`src/rtl/mem_wb_stage.sv`:
```
// ---------------------------------------------------------------------------
// mem_wb_stage
//   MEM stage plus MEM/WB pipeline register. Takes the EX/MEM register
//   outputs and drives a req/ack data-memory bus with byte/half/word access.
//   Load data is sign- or zero-extended. Misaligned accesses and bus
//   timeouts produce a one-cycle fault pulse. While an access is
//   outstanding, stall_mem freezes the upstream stages. The writeback
//   result, destination and Tnew are registered for WB and for forwarding.
//
// Parameters
//   TIMEOUT       cycles of unacknowledged request before abandoning (>=2)
//
// Ports
//   clk, reset                  clock, asynchronous active-low reset
//   regwriteM .. Tnew_M         EX/MEM register outputs
//   dm_req/we/addr/be/wdata     data-memory request (outputs)
//   dm_ack, dm_rdata            data-memory response (inputs)
//   stall_mem                   hold upstream pipeline registers
//   mem_fault                   one-cycle misalignment/timeout pulse
//   regwriteW, write_regW,
//   resultW, Tnew_W             MEM/WB register outputs
// ---------------------------------------------------------------------------
module mem_wb_stage #(
  parameter int TIMEOUT = 16
) (
  input  logic        clk,
  input  logic        reset,
  input  logic        regwriteM,
  input  logic        memtoregM,
  input  logic        memwriteM,
  input  logic [1:0]  mem_sizeM,
  input  logic        mem_unsignedM,
  input  logic [31:0] alu_outM,
  input  logic [31:0] write_dataM,
  input  logic [4:0]  write_regM,
  input  logic [1:0]  Tnew_M,
  output logic        dm_req,
  output logic        dm_we,
  output logic [31:0] dm_addr,
  output logic [3:0]  dm_be,
  output logic [31:0] dm_wdata,
  input  logic        dm_ack,
  input  logic [31:0] dm_rdata,
  output logic        stall_mem,
  output logic        mem_fault,
  output logic        regwriteW,
  output logic [4:0]  write_regW,
  output logic [31:0] resultW,
  output logic [1:0]  Tnew_W
);

  localparam logic [0:0] ST_IDLE = 1'b0;
  localparam logic [0:0] ST_WAIT = 1'b1;

  localparam int CW = $clog2(TIMEOUT) + 1;
  localparam logic [CW-1:0] CNT_LAST = CW'(TIMEOUT - 1);

  // FSM and timeout counter
  logic [0:0]    r_state;
  logic [CW-1:0] r_cnt;

  // Latched copy of the access, held while waiting for dm_ack
  logic [31:0] r_addr;
  logic [31:0] r_data;
  logic [1:0]  r_size;
  logic        r_unsigned;
  logic        r_memtoreg;
  logic        r_memwrite;
  logic        r_regwrite;
  logic [4:0]  r_dest;
  logic [1:0]  r_tnew;

  // MEM/WB register
  logic        r_regwriteW;
  logic [4:0]  r_write_regW;
  logic [31:0] r_resultW;
  logic [1:0]  r_Tnew_W;

  // Active access fields: latched copy while waiting, live inputs otherwise
  logic        w_wait;
  logic [31:0] w_addr;
  logic [31:0] w_data;
  logic [1:0]  w_size;
  logic        w_unsigned;
  logic        w_memtoreg;
  logic        w_memwrite;
  logic        w_regwrite;
  logic [4:0]  w_dest;
  logic [1:0]  w_tnew;

  assign w_wait     = (r_state == ST_WAIT);
  assign w_addr     = w_wait ? r_addr     : alu_outM;
  assign w_data     = w_wait ? r_data     : write_dataM;
  assign w_size     = w_wait ? r_size     : mem_sizeM;
  assign w_unsigned = w_wait ? r_unsigned : mem_unsignedM;
  assign w_memtoreg = w_wait ? r_memtoreg : memtoregM;
  assign w_memwrite = w_wait ? r_memwrite : memwriteM;
  assign w_regwrite = w_wait ? r_regwrite : regwriteM;
  assign w_dest     = w_wait ? r_dest     : write_regM;
  assign w_tnew     = w_wait ? r_tnew     : Tnew_M;

  logic w_memop_in;
  logic w_misaligned_in;
  logic w_timeout;
  logic w_req;
  logic w_complete;
  logic w_pass_alu;

  assign w_memop_in      = memtoregM | memwriteM;
  // Size 11 is treated as word, so size[1] alone marks a word access.
  assign w_misaligned_in = ((mem_sizeM == 2'b01) & alu_outM[0]) |
                           (mem_sizeM[1] & (alu_outM[1:0] != 2'b00));
  assign w_timeout       = w_wait & (r_cnt == CNT_LAST);

  // The request is gated by reset so that nothing leaks onto the bus from
  // the live inputs while reset is held.
  assign w_req      = reset & (w_wait ? ~w_timeout
                                      : (w_memop_in & ~w_misaligned_in));
  assign w_complete = w_req & dm_ack;
  assign w_pass_alu = ~w_wait & ~w_memop_in;

  assign stall_mem = w_req & ~dm_ack;
  assign mem_fault = reset & (w_timeout |
                              (~w_wait & w_memop_in & w_misaligned_in));

  // Store lane steering
  logic [3:0]  w_be;
  logic [31:0] w_wdata;

  always_comb begin
    w_be    = 4'b1111;
    w_wdata = w_data;
    if (w_memwrite) begin
      case (w_size)
        2'b00: begin
          w_be    = 4'b0001 << w_addr[1:0];
          w_wdata = {4{w_data[7:0]}};
        end
        2'b01: begin
          w_be    = w_addr[1] ? 4'b1100 : 4'b0011;
          w_wdata = {2{w_data[15:0]}};
        end
        default: begin
          w_be    = 4'b1111;
          w_wdata = w_data;
        end
      endcase
    end
  end

  assign dm_req   = w_req;
  assign dm_we    = w_req & w_memwrite;
  assign dm_addr  = w_req ? {w_addr[31:2], 2'b00} : 32'd0;
  assign dm_be    = w_req ? w_be : 4'd0;
  assign dm_wdata = w_req ? w_wdata : 32'd0;

  // Load lane selection and extension
  logic [7:0]  w_lane_b;
  logic [15:0] w_lane_h;
  logic [31:0] w_load_val;

  always_comb begin
    w_lane_b = dm_rdata[7:0];
    case (w_addr[1:0])
      2'b00:   w_lane_b = dm_rdata[7:0];
      2'b01:   w_lane_b = dm_rdata[15:8];
      2'b10:   w_lane_b = dm_rdata[23:16];
      default: w_lane_b = dm_rdata[31:24];
    endcase
  end

  assign w_lane_h = w_addr[1] ? dm_rdata[31:16] : dm_rdata[15:0];

  always_comb begin
    w_load_val = dm_rdata;
    case (w_size)
      2'b00:   w_load_val = w_unsigned ? {24'd0, w_lane_b}
                                       : {{24{w_lane_b[7]}}, w_lane_b};
      2'b01:   w_load_val = w_unsigned ? {16'd0, w_lane_h}
                                       : {{16{w_lane_h[15]}}, w_lane_h};
      default: w_load_val = dm_rdata;
    endcase
  end

  logic [1:0] w_tnew_dec;
  assign w_tnew_dec = (w_tnew != 2'd0) ? (w_tnew - 2'd1) : 2'd0;

  // Next-state logic
  logic [0:0]    w_state_next;
  logic [CW-1:0] w_cnt_next;
  logic          w_latch;

  always_comb begin
    w_state_next = r_state;
    w_cnt_next   = r_cnt;
    w_latch      = 1'b0;
    if (!w_wait) begin
      if (w_req && !dm_ack) begin
        w_state_next = ST_WAIT;
        // The issuing cycle already counts as one unacknowledged cycle.
        w_cnt_next   = CW'(1);
        w_latch      = 1'b1;
      end
    end else begin
      if (w_timeout || dm_ack) begin
        w_state_next = ST_IDLE;
        w_cnt_next   = '0;
      end else begin
        w_cnt_next   = r_cnt + CW'(1);
      end
    end
  end

  always_ff @(posedge clk or negedge reset) begin
    if (!reset) begin
      r_state    <= ST_IDLE;
      r_cnt      <= '0;
      r_addr     <= 32'd0;
      r_data     <= 32'd0;
      r_size     <= 2'd0;
      r_unsigned <= 1'b0;
      r_memtoreg <= 1'b0;
      r_memwrite <= 1'b0;
      r_regwrite <= 1'b0;
      r_dest     <= 5'd0;
      r_tnew     <= 2'd0;
    end else begin
      r_state <= w_state_next;
      r_cnt   <= w_cnt_next;
      if (w_latch) begin
        r_addr     <= alu_outM;
        r_data     <= write_dataM;
        r_size     <= mem_sizeM;
        r_unsigned <= mem_unsignedM;
        r_memtoreg <= memtoregM;
        r_memwrite <= memwriteM;
        r_regwrite <= regwriteM;
        r_dest     <= write_regM;
        r_tnew     <= Tnew_M;
      end
    end
  end

  // MEM/WB register: completion or pass-through loads a result, every
  // other case (fault, stall) inserts a bubble.
  always_ff @(posedge clk or negedge reset) begin
    if (!reset) begin
      r_regwriteW  <= 1'b0;
      r_write_regW <= 5'd0;
      r_resultW    <= 32'd0;
      r_Tnew_W     <= 2'd0;
    end else if (w_complete || w_pass_alu) begin
      r_regwriteW  <= w_regwrite;
      r_write_regW <= w_dest;
      r_resultW    <= w_memtoreg ? w_load_val : w_addr;
      r_Tnew_W     <= w_tnew_dec;
    end else begin
      r_regwriteW  <= 1'b0;
      r_write_regW <= 5'd0;
      r_resultW    <= 32'd0;
      r_Tnew_W     <= 2'd0;
    end
  end

  assign regwriteW  = r_regwriteW;
  assign write_regW = r_write_regW;
  assign resultW    = r_resultW;
  assign Tnew_W     = r_Tnew_W;

endmodule

```
`config.mk`:
```
export PLATFORM = asap7
export DESIGN_NAME = mem_wb_stage
export DESIGN_NICKNAME = d
export VERILOG_FILES = /design/src/rtl/mem_wb_stage.sv
export SDC_FILE = /design/constraint.sdc
export NUM_CORES = 1
export LEC_CHECK = 0
export BUFFER_PORTS_ARGS = -buffer_cell BUFx2_ASAP7_75t_R
export CAP_MARGIN = 25
export CORE_ASPECT_RATIO = 0.7
export CORE_MARGIN = 0.75
export CORE_UTILIZATION = 55
export CORNER = TC
export DETAILED_ROUTE_END_ITERATION = 6
export PLACE_DENSITY = 0.83
export SLEW_MARGIN = 20
export SYNTH_ARGS = -nofsm -noshare
export SYNTH_HDL_FRONTEND = slang
export SYNTH_SLANG_ARGS = --single-unit
```
`constraint.sdc`:
```
# times in ps, capacitances in fF
create_clock -name clk -period 414 [get_ports clk]
set_input_delay 41.4 -clock clk [delete_from_list [all_inputs] [get_ports clk]]
set_output_delay 41.4 -clock clk [all_outputs]
set_load 5 [all_outputs]
```
==> out/qor.csv, run 1 <==
metric;value;unit
yosys_warnings;1;
die_y;13.4;µm
drc;0;
fin_crit_sh;100;%
ys_top_cells_by_area;DFFASRHQNx1 (42%), AO21x1 (12%), NOR2x1 (11%);
netlist_area;111;µm²
final-instance-count-excl-fill;1444;
leakage;121;nW
endpoint_kind;output port;
drt_first_pass_iters;4;
yosysTopAreaCellShare;42.2;%
synth_common_cells;AO21x1 (149), NOR2x1 (133), DFFASRHQNx1 (123);
cts-root-buf;BUFx4;
clock_skew;5.80;ps
die_w;18.4;µm
ios;224;
failed_checks;setup timing;
clkTransAtPathRegs;15;ps
synth_top_cell_by_area;DFFASRHQNx1;
synthDistinctLibCells;28;
track_usage;15.6;%
slew_violations;0;
vias_per_cell;7.41;
h-tree-depth;4;
finalWirelength;3.29;mm
path_max_fanout;8;
io_buffers;221;
die_area;246;µm²
synthSimpleGateAreaFrac;22.5;%
wl_m4;548;µm
avgRoutedWirePerCell;2.28;µm
synth_comb_area_leader;compound AO/OA/AOI/OAI gates;
ys_ff_latch;123;
core-area;196;µm²
setup-violations-final;2;
rsz0062_at_grt;yes;
yosysMostFrequentCell;AO21x1;
startpoint_type;register;
start_util;56.3;%
ys.flop_type;DFFASRHQNx1;
synthCells;845;
placedCellCount;1226;
gp_congestion;0.595;
status;finished, violations left;
area_delta_synth_final;40.0;%
avgSynthCellArea;0.131;µm²
grt_pass1_wl;4.83;mm
routedLengthm2;1.02;mm
p_total;1.35;mW
hp-class;in2reg;
overflow;0;
ant_nets;0;
power_density;8710;mW/mm²
drtIter0Drc;374;
period_minus_slack;415;ps
num-fill-cells;888;
fin_ws;-1.31;ps
worstMarginPinSlew;206;ps
hold_slack;3.52;ps
critPathArrivalTime;374;ps
drive_gt1_share;46.2;%
synth_compound_area_share;27.5;%
clk_latency;86;ps
vias;10700;
antenna_cells;0;
wl_m3;1.59;mm
vdd_drop_max;3650;µV
numCtsBuffers;17;
synth-seq-area-share;42.2;%
cts_tree;built;
cts.sinks;123;
synth_fa_ha_area_share;0;%
cts_max_path_buffers;2;
async_reset_ff_share;100;%
worst-setup-path-type;reg2out;
cap_violations;0;
synth_xor_area_share;0.290;%
dp_hpwl;2.11;mm
hold_viol;0;
cp.required;373;ps
grt_pass1_vias;9410;
grt_start_max_net_pins;79;
timing.fmax;2.41;GHz
relSlewSlack;35.8;%
tns;-1.67;ps
layout.nets;1459;
num_rows;43;
## kinds of logic (layout without fill, tap and decap cells)
logic type / after synthesis / in the layout
AOI/OAI and AO/OA: 302 / 302
xor gates and xnor gates: 2 / 2
buffers and inverters: 133 / 522
DFF: 123 / 123
other: 2 / 125
and+or+nand+nor: 283 / 284
## routing by layer
layer  vias to the layer above  GRT usage, %  share of wire, %
M2                        5596          36.7                31
M6                           0             0                 0
M3                        1164          30.4                48
M7                           -             0                 0
M1                        3751             -                 -
M5                           0          4.19               4.1
M4                         195          5.41                17
## sequential cells by signal, summed over array words and instances, names as in the netlist, 2 cells and up
| name | flops |
|---|---|
| resultW | 32 |
| Tnew_W | 2 |
| r_tnew | 2 |
| r_cnt | 5 |
| r_dest | 5 |
| write_regW | 5 |
| r_size | 2 |
| r_data | 32 |
| r_addr | 32 |
## area by class of cell
class	count	area, µm²	share of cell area (%)
Tap cell	86	2.51	1.62
Timing Repair inverter	1	0.0729	0.0471
Inverter	66	2.96	1.91
Tie cell	125	5.47	3.53
Clock inverter	4	0.321	0.207
Sequential cell	123	46.6	30.1
Multi-Input combinational cell	588	57.3	37.1
Timing Repair Buffer	425	34.6	22.4
Clock buffer	26	4.83	3.12
## final timing paths
| kind | slack [ps] | startpoint | cells after the start | endpoint |
|---|---|---|---|---|
| max in group asynchronous | 304 | reset | 3 | resultW[26] |
| worst max register to register | 29 | r_state | 8 | resultW[31] |
| worst min-delay path | 4 | dm_rdata[24] | 3 | resultW[24] |
| worst max-delay path | -1 | r_state | 9 | dm_wdata[18] |
| worst min register to register | 72 | r_addr[10] | 2 | r_addr[10] |
| min in group asynchronous | 7 | reset | 2 | r_addr[9] |
## report_power, final
part / switching, mW / total [mW] / leakage (nW) / internal, mW
Combinational: 0.269 / 0.517 / 92.8 / 0.248
Clock: 0.145 / 0.384 / 7.40 / 0.239
Sequential: 0.0643 / 0.447 / 20.4 / 0.382
Total: 0.478 / 1.35 / 121 / 0.870
## cells in the final DEF (no fill, tap or decap), types with 12 or more instances in the layout
cell	synthesis	layout
OA211x2	37	37
BUFx3	9	46
DFFASRHQNx1	123	123
INVx1	66	63
AND2x2	23	23
AND3x1	53	52
AOI21x1	17	17
NAND2x1	55	51
NOR2x1	133	119
AO21x1	149	138
BUFx6f	2	16
NOR2x2	0	14
AO32x1	12	12
BUFx10	0	22
OA21x2	63	63
TIEHIx1	1	123
BUFx2	55	352
## worst max-delay path, cell delays in order, from the launching register on
cell and delay [ps]:
DFFASRHQNx1 64, BUFx6f 27, BUFx12f 20, NOR2x2 9
AO21x2 34, OR2x6 32, OA211x2 37, AO21x1 23
AND2x2 20, BUFx6f 19
## stage by stage
stage / worst slack [ps] / instance area, µm² / util (%)
finish: -1.31 / 155 / 78.8
CTS: 0.535 / 150 / 76.3
floorplan: 80.4 / 116 / -
global route: -11.8 / 155 / 78.8
global placement: 34.6 / 131 / 66.8
detailed placement: 24.9 / 131 / 66.8
## what timing repair did
| action | CTS | global route |
|---|---|---|
| pin swaps | 8 | 30 |
| setup buffers | 14 | 11 |
| endpoints found under the setup margin | 69 | 54 |
| hold buffers | 143 | 15 |
| endpoints found under the hold margin | 103 | 15 |
| gates resized for setup | 52 | 69 |
| cloned | 3 | 2 |
Power figures use the tool's default switching activity.
==> inputs of run 2 (changes only) <==
PLACE_DENSITY = 0.92   (was 0.83)
==> run 2 against run 1 <==
Against the previous run: the flow still finishes with violations (setup timing); worst hold slack better by 0.077 ps; sequential share of layout area rose by 0.35 points; fmax down 0.66%; cell count hardly changed; register-to-register slack gained 5 ps; worst setup slack got worse by 2.7 ps; via count up 0.11%; non-clock buffer count fell by 3; highest routed layer unchanged; die area is the same; design area decreased by 1.2%.
==> out/qor.csv, run 2 (synthesis results as in run 1) <==
metric;value;unit;change
avgRoutedWirePerCell;2.33;µm;+2.3%
cap_violations;0;;unchanged
failed_checks;setup timing;;
drt_first_pass_iters;4;;unchanged
antenna_cells;0;;unchanged
pwr-share-clk;29.1;%;+0.6 points
worst-setup-path-type;reg2out;;
placedCellCount;1227;;+0.082%
cts_max_path_buffers;2;;unchanged
layout.nets;1456;;-0.21%
place_area;131;µm²;+0.11%
seqPwrFrac;33.0;%;about the same
drive_gt1_share;44.8;%;-1.4 points
drc;0;;unchanged
regToRegStartpoint;r_state;;
path_max_fanout;25;;+17
critPathArrivalTime;377;ps;+3 ps
drtIter0Drc;315;;-16%
grt_pass1_wl;5.00;mm;+3.5%
worst_path_largest_cell_delay;72;ps;+9 ps
hp-class;in2reg;;
design_area;153;µm²;-1.2%
cp.required;373;ps;about the same
comb_power_share;37.9;%;-0.5 points
gp_congestion;0.580;;-2.6%
cp_cell_sequence;BUFx10 -> BUFx12f -> AND3x2 -> OR2x6 -> AO22x1 -> NAND2x1 -> AOI21x1 -> BUFx3;;
final-instance-count-excl-fill;1443;;-0.069%
slowest_stage;DFFASRHQNx1;;
status;finished, violations left;;
intPower;862;µW;-0.89%
num_rows;43;;unchanged
finalWirelength;3.36;mm;+2.2%
ios;224;;unchanged
r2r_cells;9;;+1
cp_num_buf_inv;3;;unchanged
core-area;196;µm²;unchanged
grt_start_max_net_pins;89;;+13%
hold_viol;0;;unchanged
clkTransAtPathRegs;14;ps;about the same
r2r_end;resultW[30];;
period_minus_slack;418;ps;+2.75 ps
startpoint_type;register;;
numCtsBuffers;17;;unchanged
vdd_drop_max;3600;µV;-1.4%
final_cell_mix;BUFx2 (351), AO21x1 (142), NOR2x1 (130);;
h-tree-depth;4;;unchanged
clock_skew;5.01;ps;-0.795 ps
timing.fmax;2.39;GHz;-0.66%
switching_power;485;µW;+1.5%
cpLargestDelayFamily;buffers and inverters;;
place_ws;35.7;ps;+10.9 ps
ant_nets;0;;unchanged
setup-violations-final;11;;+9
vias;10700;;+0.11%
start_util;56.3;%;unchanged
swShare;36.0;%;+0.55 points
grt_pass1_vias;9509;;+1.1%
track_usage;16.1;%;+0.49 points
dp_hpwl;2.12;mm;+0.88%
vias_per_cell;7.43;;+0.18%
die_w;18.4;µm;unchanged
io_buffers;221;;unchanged
fin_ws;-4.05;ps;-2.75 ps
clk_latency;84;ps;-2 ps
endpoint_kind;output port;;
cts_tree;built;;
tns;-20.3;ps;-18.6 ps
cp.depth;8;;-1
relSlewSlack;42.4;%;+6.7 points
overflow;0;;unchanged
cts-root-buf;BUFx4;;
worstMarginPinSlew;184;ps;-21.3 ps
fin_crit_sh;101;%;+0.66 points
leakage;117;nW;-2.7%
die_y;13.4;µm;unchanged
rrSetupSlack;34;ps;+5 ps
rsz0062_at_grt;yes;;
power_density;8810;mW/mm²;+1.1%
startpoint;r_state;;
slew_violations;0;;unchanged
die_area;246;µm²;unchanged
cts.sinks;123;;unchanged
area_delta_synth_final;38.4;%;
endpoint;dm_wdata[9];;
num-fill-cells;806;;-9.2%
final_common_cell;BUFx2;;
run 2: worst min path at each step:
stage	start	to	slack, ps	cells after the start
floorplan	reset	Tnew_W[0]	20	0
global placement	reset	r_addr[29]	56	1
detailed placement	reset	write_regW[3]	56	1
CTS	dm_rdata[18]	resultW[18]	0.08	3
global route	dm_rdata[25]	resultW[25]	0.2	3
finish	dm_rdata[13]	resultW[13]	4	3
run 2: layout make-up:
class	instances	area, µm²	share of cell area, %
tie cells	125	5.47	3.58
multi-input cells	588	56.4	36.9
repair buffers	422	33.6	22.0
repair inverters	1	0.0583	0.0381
clock inverters	7	0.598	0.391
well taps	86	2.51	1.64
flip-flops and latches	123	46.6	30.5
inverters	66	2.93	1.92
clock buffers	25	4.71	3.08
run 2: worst register-to-register path, stage delays in order, from the launching register on:
cell         delay (ps)
DFFASRHQNx1          72
BUFx3                31
BUFx3                18
BUFx3                17
BUFx4                37
AND3x1               24
OR4x1                39
OA211x2              36
OR3x2                58
OA21x2               39
run 2: repair_timing:
item                                   in CTS  in global routing
endpoints found under the hold margin      95                 12
pin swaps                                   7                  4
setup buffers                              15                  5
hold buffers                              145                 12
setup endpoints to repair                  46                 68
gates cloned                                4                  3
gates resized for setup                    57                 25
run 2: metal layers:
| layer | up-vias | wire length [µm] | track usage [%] | part of all wire (%) |
|---|---|---|---|---|
| M7 | - | 0 | 0 | 0 |
| M6 | 0 | 0 | 0 | 0 |
| M5 | 0 | 117 | 3.89 | 3.5 |
| M4 | 176 | 667 | 6.80 | 20 |
| M3 | 1303 | 1590 | 30.9 | 47 |
| M2 | 5492 | 989 | 37.6 | 29 |
| M1 | 3747 | - | - | - |
run 2: power groups by stage:
stage	Sequential [mW]	Combinational, mW	Clock (mW)
after global placement	0.446	0.433	0
after floorplan	0.441	0.350	0
after CTS	0.441	0.488	0.390
after global routing	0.447	0.526	0.403
after detailed placement	0.448	0.438	0
final	0.445	0.510	0.392
run 2: metrics by stage:
step | power, mW | utilization, % | hold slack [ps]
CTS | 1.32 | 76.7 | 0.0768
global route | 1.38 | 77.9 | 0.200
finish | 1.35 | 77.9 | 3.60
detailed placement | 0.886 | 66.9 | 55.5
floorplan | 0.791 | - | 20.2
global placement | 0.879 | 66.9 | 55.6
